<file path="config.mk">
export PLATFORM = asap7
export DESIGN_NAME = pwm_audio_out
export DESIGN_NICKNAME = d
export VERILOG_FILES = /design/src/rtl/pwm_audio_out_pkg.sv /design/src/rtl/pwm_audio_out_sync_fifo.sv /design/src/rtl/pwm_audio_out.sv
export SDC_FILE = /design/constraint.sdc
export NUM_CORES = 1
export LEC_CHECK = 0
export BUFFER_PORTS_ARGS = -buffer_cell BUFx2_ASAP7_75t_R
export CAP_MARGIN = 20
export CORE_ASPECT_RATIO = 1.4
export CORE_MARGIN = 1
export CORE_UTILIZATION = 46
export CORNER = TC
export CTS_CLUSTER_DIAMETER = 50
export DETAILED_ROUTE_END_ITERATION = 8
export PLACE_DENSITY = 0.68
export SLEW_MARGIN = 15
export SYNTH_ARGS = -nofsm -noshare
export SYNTH_HDL_FRONTEND = slang
export SYNTH_SLANG_ARGS = --single-unit
</file>
<file path="constraint.sdc">
# times in ps, capacitances in fF
create_clock -name CLK -period 330 [get_ports CLK]
set_input_delay 16.5 -clock CLK [delete_from_list [all_inputs] [get_ports CLK]]
set_output_delay 16.5 -clock CLK [all_outputs]
set_load 2 [all_outputs]
</file>
<file path="src/rtl/pwm_audio_out_pkg.sv">
// pwm_audio_out_pkg: shared widths, FSM encoding and mid-scale helper for the audio PWM path
package pwm_audio_out_pkg;
  localparam int DW_DEF = 8;
  localparam int DEPTH_DEF = 16;
  typedef enum logic {ST_IDLE = 1'b0, ST_RUN = 1'b1} state_t;
  function automatic int mid(input int dw);
    return 1 << (dw - 1);
  endfunction
endpackage

</file>
<file path="src/rtl/pwm_audio_out_sync_fifo.sv">
// sync_fifo: power-of-two sample FIFO with occupancy count and one-cycle registered read
module sync_fifo #(
  parameter int DW = 8,
  parameter int DEPTH = 16,
  parameter int AW = 4
) (
  input  logic          CLK,
  input  logic          RST,
  input  logic          push,
  input  logic          pop,
  input  logic [DW-1:0] wdata,
  output logic [DW-1:0] rdata,
  output logic [AW:0]   level,
  output logic          full,
  output logic          empty
);
  logic [DW-1:0] mem [DEPTH];
  logic [AW-1:0] wptr, rptr;
  logic wr, rd;
  assign full = level == (AW+1)'(DEPTH);
  assign empty = level == '0;
  assign wr = push && !full;
  assign rd = pop && !empty;
  always_ff @(posedge CLK) begin
    if (!RST) begin
      wptr <= '0;
      rptr <= '0;
      level <= '0;
    end else begin
      wptr <= wr ? wptr + 1'b1 : wptr;
      rptr <= rd ? rptr + 1'b1 : rptr;
      level <= level + (AW+1)'(wr) - (AW+1)'(rd);
    end
  end
  always_ff @(posedge CLK) begin
    if (wr) mem[wptr] <= wdata;
    if (rd) rdata <= mem[rptr];
  end
endmodule

</file>
<file path="src/rtl/pwm_audio_out.sv">
// pwm_audio_out: FIFO-fed sample player rendering each tick's sample as a 2^DW-cycle PWM period
module pwm_audio_out
  import pwm_audio_out_pkg::*;
#(
  parameter int DW = DW_DEF,
  parameter int DEPTH = DEPTH_DEF,
  parameter int AW = $clog2(DEPTH),
  parameter int PREFILL = 4
) (
  input  logic          CLK,
  input  logic          RST,
  input  logic          SMP_TICK,
  input  logic [DW-1:0] DIN,
  input  logic          DIN_VALID,
  output logic          DIN_READY,
  output logic          PWM_OUT,
  output logic          UNDERRUN,
  output logic [AW:0]   LEVEL
);
  localparam logic [DW-1:0] MID = DW'(mid(DW));
  state_t state, state_nx;
  logic full, empty, push, pop, und, pop_d;
  logic [DW-1:0] rdata, cur, duty, pcnt;
  assign DIN_READY = RST && !full;
  assign push = DIN_VALID && DIN_READY;
  sync_fifo #(.DW(DW), .DEPTH(DEPTH), .AW(AW)) u_fifo (
    .CLK(CLK), .RST(RST), .push(push), .pop(pop), .wdata(DIN),
    .rdata(rdata), .level(LEVEL), .full(full), .empty(empty)
  );
  always_comb begin
    pop = state == ST_RUN && SMP_TICK && !empty;
    und = state == ST_RUN && SMP_TICK && empty;
    state_nx = state == ST_IDLE ? (LEVEL >= (AW+1)'(PREFILL) ? ST_RUN : ST_IDLE)
                                : (und ? ST_IDLE : ST_RUN);
  end
  always_ff @(posedge CLK) begin
    if (!RST) state <= ST_IDLE;
    else state <= state_nx;
  end
  // the popped word lands in rdata one cycle after the tick; an underrun overrides it
  always_ff @(posedge CLK) begin
    if (!RST) begin
      pop_d <= 1'b0;
      UNDERRUN <= 1'b0;
      cur <= MID;
      duty <= MID;
      pcnt <= '0;
      PWM_OUT <= 1'b0;
    end else begin
      pop_d <= pop;
      UNDERRUN <= und;
      cur <= und ? MID : (pop_d ? rdata : cur);
      duty <= pcnt == '1 ? cur : duty;
      pcnt <= pcnt + 1'b1;
      PWM_OUT <= pcnt < duty;
    end
  end
endmodule

</file>
* After elaboration in Yosys (flattened, before gate mapping)
Memories as Yosys holds them, arrays and structs flattened. A register that Yosys moved wholly into a read port is not among the register bits. Index checks and enable logic that the tools add are counted.
Storage, ports and cells: bits in registers 41, memory bits (writable) 128, input port bits 12, output and inout port bits 8, word-level logic and storage cells 37, memories kept 1
Cells by class: add/sub/neg operators 5, magnitude comparators 2, equal/unequal tests 2, muxes and demuxes 5, bitwise operators 1, reductions and logical operators 11
Memories:
- u_fifo.mem | depth 16, width 8, rd ports 1, clocked after memory_dff 1, wr ports 1, line pwm_audio_out_sync_fifo.sv:17 | logic [DW-1:0] mem [DEPTH];
Operators with widths (count):
- 4-bit by 1-bit adder with 4-bit output (second input constant) | 2
- 8-bit by 1-bit adder with 8-bit output (second input constant) | 1
- 8-bit == test (second input constant) | 1
- 8-bit < comparator | 1
- 1-bit logical AND | 7
- 5-bit by 1-bit adder with 5-bit output | 1
- 5-bit == test (second input constant) | 1
- 5-bit by 3-bit greater-or-equal comparator with 1-bit output (second input constant) | 1
- 5-bit logical NOT | 1
- 1-bit 2-to-1 mux | 5
- 5-bit by 1-bit subtractor with 5-bit output | 1
- 1-bit logical NOT | 2
- 2-bit OR reduction | 1
- 1-bit NOT | 1

* Depth between registers and ports, before layout
Gate-level depths: netlist of the first run.
depth in word-level cells 7, gate-level depth with buffers 10, gate-level depth less buffers 9

* Cells and area by module
From an unflattened synthesis of the first run, not the netlist that was laid out.
Unflattened totals: cell total of the unflattened synthesis 911, area total of the unflattened synthesis 119.425 um^2
Modules (own cells, without submodules):
- sync_fifo | instances 1, cells an instance 772, area an instance 100.952 um^2, sequential area each 43.448 um^2
- pwm_audio_out | instances 1, cells an instance 139, area an instance 18.473 um^2, sequential area each 8.165 um^2

* Least setup slack after synthesis of the first run
Ideal clock, no wire load.
path type register to register, from register u_fifo.level[1], to register u_fifo.level[2], library setup time 17.2 ps, arrival time 353.2 ps, required time 312.8 ps, setup slack -40.4 ps, stages on the path, launching flop included 9, buffers on the path 0, clock period less this slack 370.4 ps, cells stage by stage DFFHQNx1 > AND4x2 > AOI211x1 > XNOR2x2 > AND3x1 > FAx1 > XNOR2x2 > XNOR2x2 > AND2x2
On the way: cells in the longest elaborated chain, start to end 7, elaborated cells on any way between the ends 11, classes of those cells add/sub: 2; eq/ne: 1; reduce/logical: 8
Ends and longest elaborated chain:
- start, declared | line pwm_audio_out_sync_fifo.sv:13 | output logic [AW:0] level,
- start signal, assigned | line pwm_audio_out_sync_fifo.sv:32 | level <= level + (AW+1)'(wr) - (AW+1)'(rd);
- 5-bit == test | line pwm_audio_out_sync_fifo.sv:20 | assign full = level == (AW+1)'(DEPTH);
- 1-bit logical NOT | line pwm_audio_out_sync_fifo.sv:22, pwm_audio_out.sv:24
- 1-bit logical AND | line pwm_audio_out.sv:24 | assign DIN_READY = RST && !full;
- 1-bit logical AND | line pwm_audio_out.sv:25 | assign push = DIN_VALID && DIN_READY;
- 1-bit logical AND | line pwm_audio_out_sync_fifo.sv:22 | assign wr = push && !full;
- 5-bit by 1-bit adder with 5-bit output | line pwm_audio_out_sync_fifo.sv:32
- 5-bit by 1-bit subtractor with 5-bit output * | line pwm_audio_out_sync_fifo.sv:32
Every way passes the cells marked *; elsewhere a longest branch is shown, timed or not. A chain may end at the register's enable or synchronous reset.

* Worst setup path in the final report of the first run
Ends and elaborated chain as after synthesis.

==> results_dict.tcl, run 1 <==
set metrics [dict create \
    status "completed" \
    drt-total-wl_um 2209 \
    die_h_um 20.92 \
    worstPathRequired_ps 409 \
    coreArea_um2 250.5 \
    cts_inserted_buffers 17 \
    wl_m3_um 1186 \
    cp.arrival_ps 393 \
    initial_core_util_pct 46.98 \
    fmax_ghz 3.181 \
    dp_hpwl_um 1440 \
    worst_slack_ps 15.68 \
    yosys_warnings 1 \
    clock-root-buffer "BUFx4" \
    synth_top_area_share_pct 43.86 \
    fin_util_pct 51.88 \
    grt_max_degree 42 \
    vias 7590 \
    worstPathMaxFanout 3 \
    grt_use_m3_pct 18.94 \
    m2_usage_pct 17.77 \
    clk_transition_reported_paths_ps 19 \
    postSynthRegisterBits 177 \
    cp-start-kind "flop" \
    max_cap_viol_count 0 \
    async_flop_share_pct 0 \
    synth-main-ff-cell "DFFHQNx1" \
    rsz0062_at_grt "false" \
    top_usage_layer "M3" \
    cts_setup_buffers 0 \
    synthCells 926 \
    grtUsagem4_pct 1.681 \
    via_per_inst 6.789 \
    synth_top_area_cell "DFFHQNx1" \
    finalCriticalPeriod_ps 314.3 \
    clk_latency_ps 89 \
    grt_pass1_wl_um 3459 \
    m4_length_um 126 \
    dp_cells 1054 \
    antenna_cells 0 \
    setup_viol 0 \
    power_mw 1.866 \
    worst_slew_pin_slew_ps 151.4 \
    slew_violations 0 \
    io_buffer_count 19 \
    hold_path_class "primary input to flop" \
    period_share_pct 95.25 \
    die_w_um 15.52 \
    synth.distinct_cells 31 \
    synth.avg_cell_area_um2 0.1271 \
    crit_type "flop to flop" \
    grt-ovfl-total 0 \
    clock_sinks 177 \
    wire_per_inst_um 1.976 \
    yosysMostFrequentCell "DFFHQNx1" \
    slew_headroom_pct 52.68 \
    wl_m2_um 849 \
    critPathCaptureType "flop" \
    area_delta_synth_final_pct 10.43 \
    dr.pass1.iters 4 \
    htree_levels 4 \
    drt_iter0_markers 132 \
    route.detailed.drc 0 \
    pin_count 20 \
    rows 69 \
    pre_cts_slack_ps 15.73 \
    grt_usage_pct 8.454 \
    dpl-instance-area_um2 121.7 \
    fin_skew_ps 8.778 \
    first_global_vias 6902 \
    synth_area_leaders "DFFHQNx1 (44%), AO21x1 (12%), NOR2x1 (9.8%)" \
    seq_area_frac_synth_pct 43.86 \
    synth_area_um2 117.7 \
    synth_commonest_cells "DFFHQNx1 (177), AO21x1 (155), NOR2x1 (132), INVx1 (85), NAND2x1 (67)" \
    final_cell_area_um2 130.0 \
    final_cells 1118 \
    power_density_nw_per_um2 14360 \
    finalHoldViolCount 0 \
    fillers 1299 \
    final_net_count 980 \
    clockBufferDepth 2 \
    cellLeakagePower_nw 125.5 \
    postRouteAntennaNets 0 \
    die_area_um2 324.7 \
    layout-drive-gt1-share_pct 27.04 \
    gp_congestion 0.5608 \
    irDropWorstVdd_uv 6011 \
    cts_tree "done" \
    syn-num-nets 939 \
]
area by class of cell:
class	instances	area, um^2	area share [%]
clock buffer	22	4.636	3.568
inverter	86	3.791	2.917
sequential	177	51.66	39.75
timing repair buffer	89	7.625	5.868
multi-input combinational	596	56.96	43.83
clock inverter	10	1.254	0.9649
tap	138	4.024	3.097
cell families after synthesis:
| kind of cell | Yosys count | synth area share [%] |
|---|---|---|
| AND/OR/NAND/NOR | 315 | 23.74 |
| AO/OA/AOI/OAI | 268 | 22.88 |
| flip-flops | 177 | 43.86 |
| buffers and inverters | 153 | 7.731 |
| XOR/XNOR | 11 | 1.499 |
| adder cells (fa/ha/maj) | 2 | 0.2850 |
per-stage QoR:
stage / TNS [ps] / hold slack [ps]
2_1_floorplan: -56.55 / 24.70
3_3_place_gp: 0 / 54.87
3_5_place_dp: 0 / 54.82
4_1_cts: 0 / 2.094
5_1_grt: 0 / 1.453
6_report: 0 / 4.342
worst max-delay path: stages (launching register included):
cell,delay (ps)
DFFHQNx2,58
AND4x2,39
AOI211x1,24
XNOR2x2,34
AND3x1,21
FAx1,37
XNOR2x2,44
XNOR2x2,28
AND2x2,19
placed cells by master (no fill, tap or decap), types with 2 or more instances in the layout:
cell type  count
OA21x2        19
AO221x1        9
AOI211x1       2
NAND2x1       67
AND3x1        21
XNOR2x2       10
INVx1         85
AND2x2        46
BUFx3         28
OR4x1          2
INVx6          5
NOR2x1       132
AOI21x1        2
INVx3          3
BUFx2         52
BUFx6f        10
AND4x1        18
BUFx10        17
OAI22x1        3
BUFx24         2
AO21x1       155
DFFHQNx1     175
OAI21x1       19
INVx5          2
OA211x2       57
OR3x1         23
OR2x2          4
path summary, 6_finish.rpt:
path / start / to / slack (ps) / cells after the start
worst min-delay path: DIN[2] / u_fifo.mem[7][2]$_DFFE_PP_ / 4 / 4
worst max-delay path: u_fifo.level[1]$_SDFF_PN0_ / u_fifo.level[2]$_SDFF_PN0_ / 16 / 8
worst min register to register: u_fifo.rdata[7]$_DFFE_PP_ / cur[7]$_SDFFE_PP1P_ / 61 / 2
worst max register to register: u_fifo.level[1]$_SDFF_PN0_ / u_fifo.level[2]$_SDFF_PN0_ / 16 / 8
layer usage:
metal | vias up | share of wire (%)
M7 | - | 0
M6 | 0 | 0
M5 | 0 | 2.1
M4 | 34 | 5.7
M3 | 239 | 54
M2 | 4165 | 38
M1 | 3152 | -
report_power, final:
part	internal, mW	total [mW]	switching, mW
Sequential	0.786	0.848	0.0624
Clock	0.312	0.572	0.260
Combinational	0.242	0.445	0.203
repair_timing:
action	in CTS	in global routing
gates resized for setup	0	0
endpoints found under the hold margin	140	1
hold buffers	31	1
registers in the layout (all words and copies together), names as in the netlist, 4 cells and up:
register,cells
u_fifo.level,5
u_fifo.rptr,4
pcnt,8
u_fifo.mem,128
u_fifo.wptr,4
cur,8
duty,8
u_fifo.rdata,8
No activity file was read; power rests on OpenSTA's default activity.
==> run 2, diff against run 1 <==
--- a/config.mk
+++ b/config.mk
@@ -6,11 +6,12 @@
 export NUM_CORES = 1
 export LEC_CHECK = 0
 export BUFFER_PORTS_ARGS = -buffer_cell BUFx2_ASAP7_75t_R
-export CAP_MARGIN = 20
+export CAP_MARGIN = 10
 export CORE_ASPECT_RATIO = 1.4
 export CORE_MARGIN = 1
 export CORE_UTILIZATION = 46
 export CORNER = TC
+export CTS_BUF_LIST = BUFx4_ASAP7_75t_R
 export CTS_CLUSTER_DIAMETER = 50
 export DETAILED_ROUTE_END_ITERATION = 8
 export PLACE_DENSITY = 0.68
==> run 2 against run 1 <==
  * Clock-buffer cell count shrank 4
  * Core utilization shrank 1.3 points
  * Sequential share of layout area grew 0.99 points
  * Global-route usage shrank 0.11 points
  * Total power shrank 12%
  * Via count down 1.6%
  * Setup slack lost 0.28 ps
  * Sequential power shrank 0.6%
  * Critical path type unchanged
  * Critical endpoint unchanged
  * Largest power group unchanged
  * Highest routed layer unchanged
==> results_dict.tcl, run 2 (same netlist as run 1, synthesis figures left out) <==
set metrics [dict create \
    gp_congestion 0.5608 \
    worstPathMaxFanout 3 \
    dr.pass1.iters 4 \
    die_area_um2 324.7 \
    crit_slowest_cell "DFFHQNx2" \
    slew_violations 0 \
    cts_tree "done" \
    final_common_cell "DFFHQNx1" \
    crit_path_max_incr_delay_ps 61 \
    rows 69 \
    grt_max_degree 42 \
    critPathCaptureType "flop" \
    m4_length_um 124 \
    pin_count 20 \
    clock-root-buffer "BUFx4" \
    via_per_inst 6.736 \
    largest_reg_flops 128 \
    grt-ovfl-total 0 \
    worst_slack_ps 15.40 \
    cp-start-kind "flop" \
    regMostFlops "u_fifo.mem" \
    setup_viol 0 \
    dp_cells 1054 \
    wire_per_inst_um 1.961 \
    slew_headroom_pct 52.93 \
    area_delta_synth_final_pct 7.744 \
    drt_iter0_markers 133 \
    die_w_um 15.52 \
    route.detailed.drc 0 \
    vias 7470 \
    final_cells 1109 \
    ctsHoldBuffers 21 \
    die_h_um 20.92 \
    rsz0062_at_grt "false" \
    cts_inserted_buffers 17 \
    wl_m2_um 852 \
    first_global_vias 6874 \
    worstPathRequired_ps 401 \
    cellLeakagePower_nw 120.3 \
    drt-total-wl_um 2175 \
    io_buffer_count 19 \
    irDropWorstVdd_uv 4771 \
    layout-drive-gt1-share_pct 26.36 \
    cts_setup_buffers 0 \
    max_cap_viol_count 0 \
    clk_latency_ps 80 \
    clk_transition_reported_paths_ps 30 \
    wl_m3_um 1161 \
    power_density_nw_per_um2 13010 \
    coreArea_um2 250.5 \
    period_share_pct 95.33 \
    dr.max_layer_used "M5" \
    antenna_cells 0 \
    final_net_count 971 \
    layout_common_cells "DFFHQNx1 (175), AO21x1 (155), NOR2x1 (132)" \
    status "completed" \
    htree_levels 4 \
    final_cell_area_um2 126.8 \
    pre_cts_slack_ps 15.73 \
    worst_slew_pin_slew_ps 150.6 \
    clockBufferDepth 2 \
    path_cells "AND4x2 > AOI211x1 > XNOR2x2 > AND3x1 > FAx1 > XNOR2x2 > XNOR2x2 > AND2x2" \
    power_mw 1.650 \
    dpl-instance-area_um2 121.7 \
    cp.arrival_ps 385 \
    finalCriticalPeriod_ps 314.6 \
    postRouteAntennaNets 0 \
    initial_core_util_pct 46.98 \
    grt_usage_pct 8.341 \
    crit_top_cell "XNOR2x2" \
    fmax_ghz 3.179 \
    clock_sinks 177 \
    crit_type "flop to flop" \
    fin_skew_ps 7.108 \
    ctsResizeCount 0 \
    grt_pass1_wl_um 3437 \
    finalHoldViolCount 0 \
    dp_hpwl_um 1440 \
    hold_path_class "primary input to flop" \
]
## run 2: cell type report
type                       count  area [um^2]
fill                        1313        123.7
multi-input combinational    596        56.96
sequential                   177        51.66
timing repair buffer          80        6.969
tap                          138        4.024
inverter                      86        3.791
clock buffer                  18        1.837
clock inverter                14        1.545
## run 2: power breakdown
part	switching (mW)	internal (mW)
Combinational	0.202	0.241
Clock	0.242	0.122
Sequential	0.0622	0.781
Total	0.507	1.14
## run 2: worst max-delay path, delay by kind of cell (launching register included)
| family | cells | cell delay [ps] |
|---|---|---|
| AO/OA/AOI/OAI | 1 | 24 |
| XOR/XNOR | 3 | 106 |
| adder cells (fa/ha/maj) | 1 | 36 |
| flip-flops | 1 | 61 |
| AND/OR/NAND/NOR | 3 | 79 |
## run 2: path summary, 6_finish.rpt
path                                endpoint  cells after the start  slack (ps)                  startpoint
hold reg to reg          cur[7]$_SDFFE_PP1P_                      2          60   u_fifo.rdata[7]$_DFFE_PP_
setup / recovery  u_fifo.level[2]$_SDFF_PN0_                      8          15  u_fifo.level[1]$_SDFF_PN0_
setup reg to reg  u_fifo.level[2]$_SDFF_PN0_                      8          15  u_fifo.level[1]$_SDFF_PN0_
hold / removal    u_fifo.mem[3][2]$_DFFE_PP_                      3           3                      DIN[2]
## run 2: layer usage
| layer | global-route usage (%) | vias up |
|---|---|---|
| M1 | - | 3134 |
| M4 | 1.549 | 39 |
| M2 | 18.03 | 4059 |
| M3 | 18.56 | 238 |
| M7 | 0 | - |
| M5 | 2.021 | 0 |
| M6 | 0 | 0 |
## run 2: through the flow
stage               hold slack, ps  TNS, ps  util (%)
floorplan                    24.70   -56.55         -
detailed placement           54.82        0     48.59
finish                       2.636        0     50.61
global placement             54.87        0     48.59
global route                0.1501        0     50.61
CTS                        0.05770        0     50.56
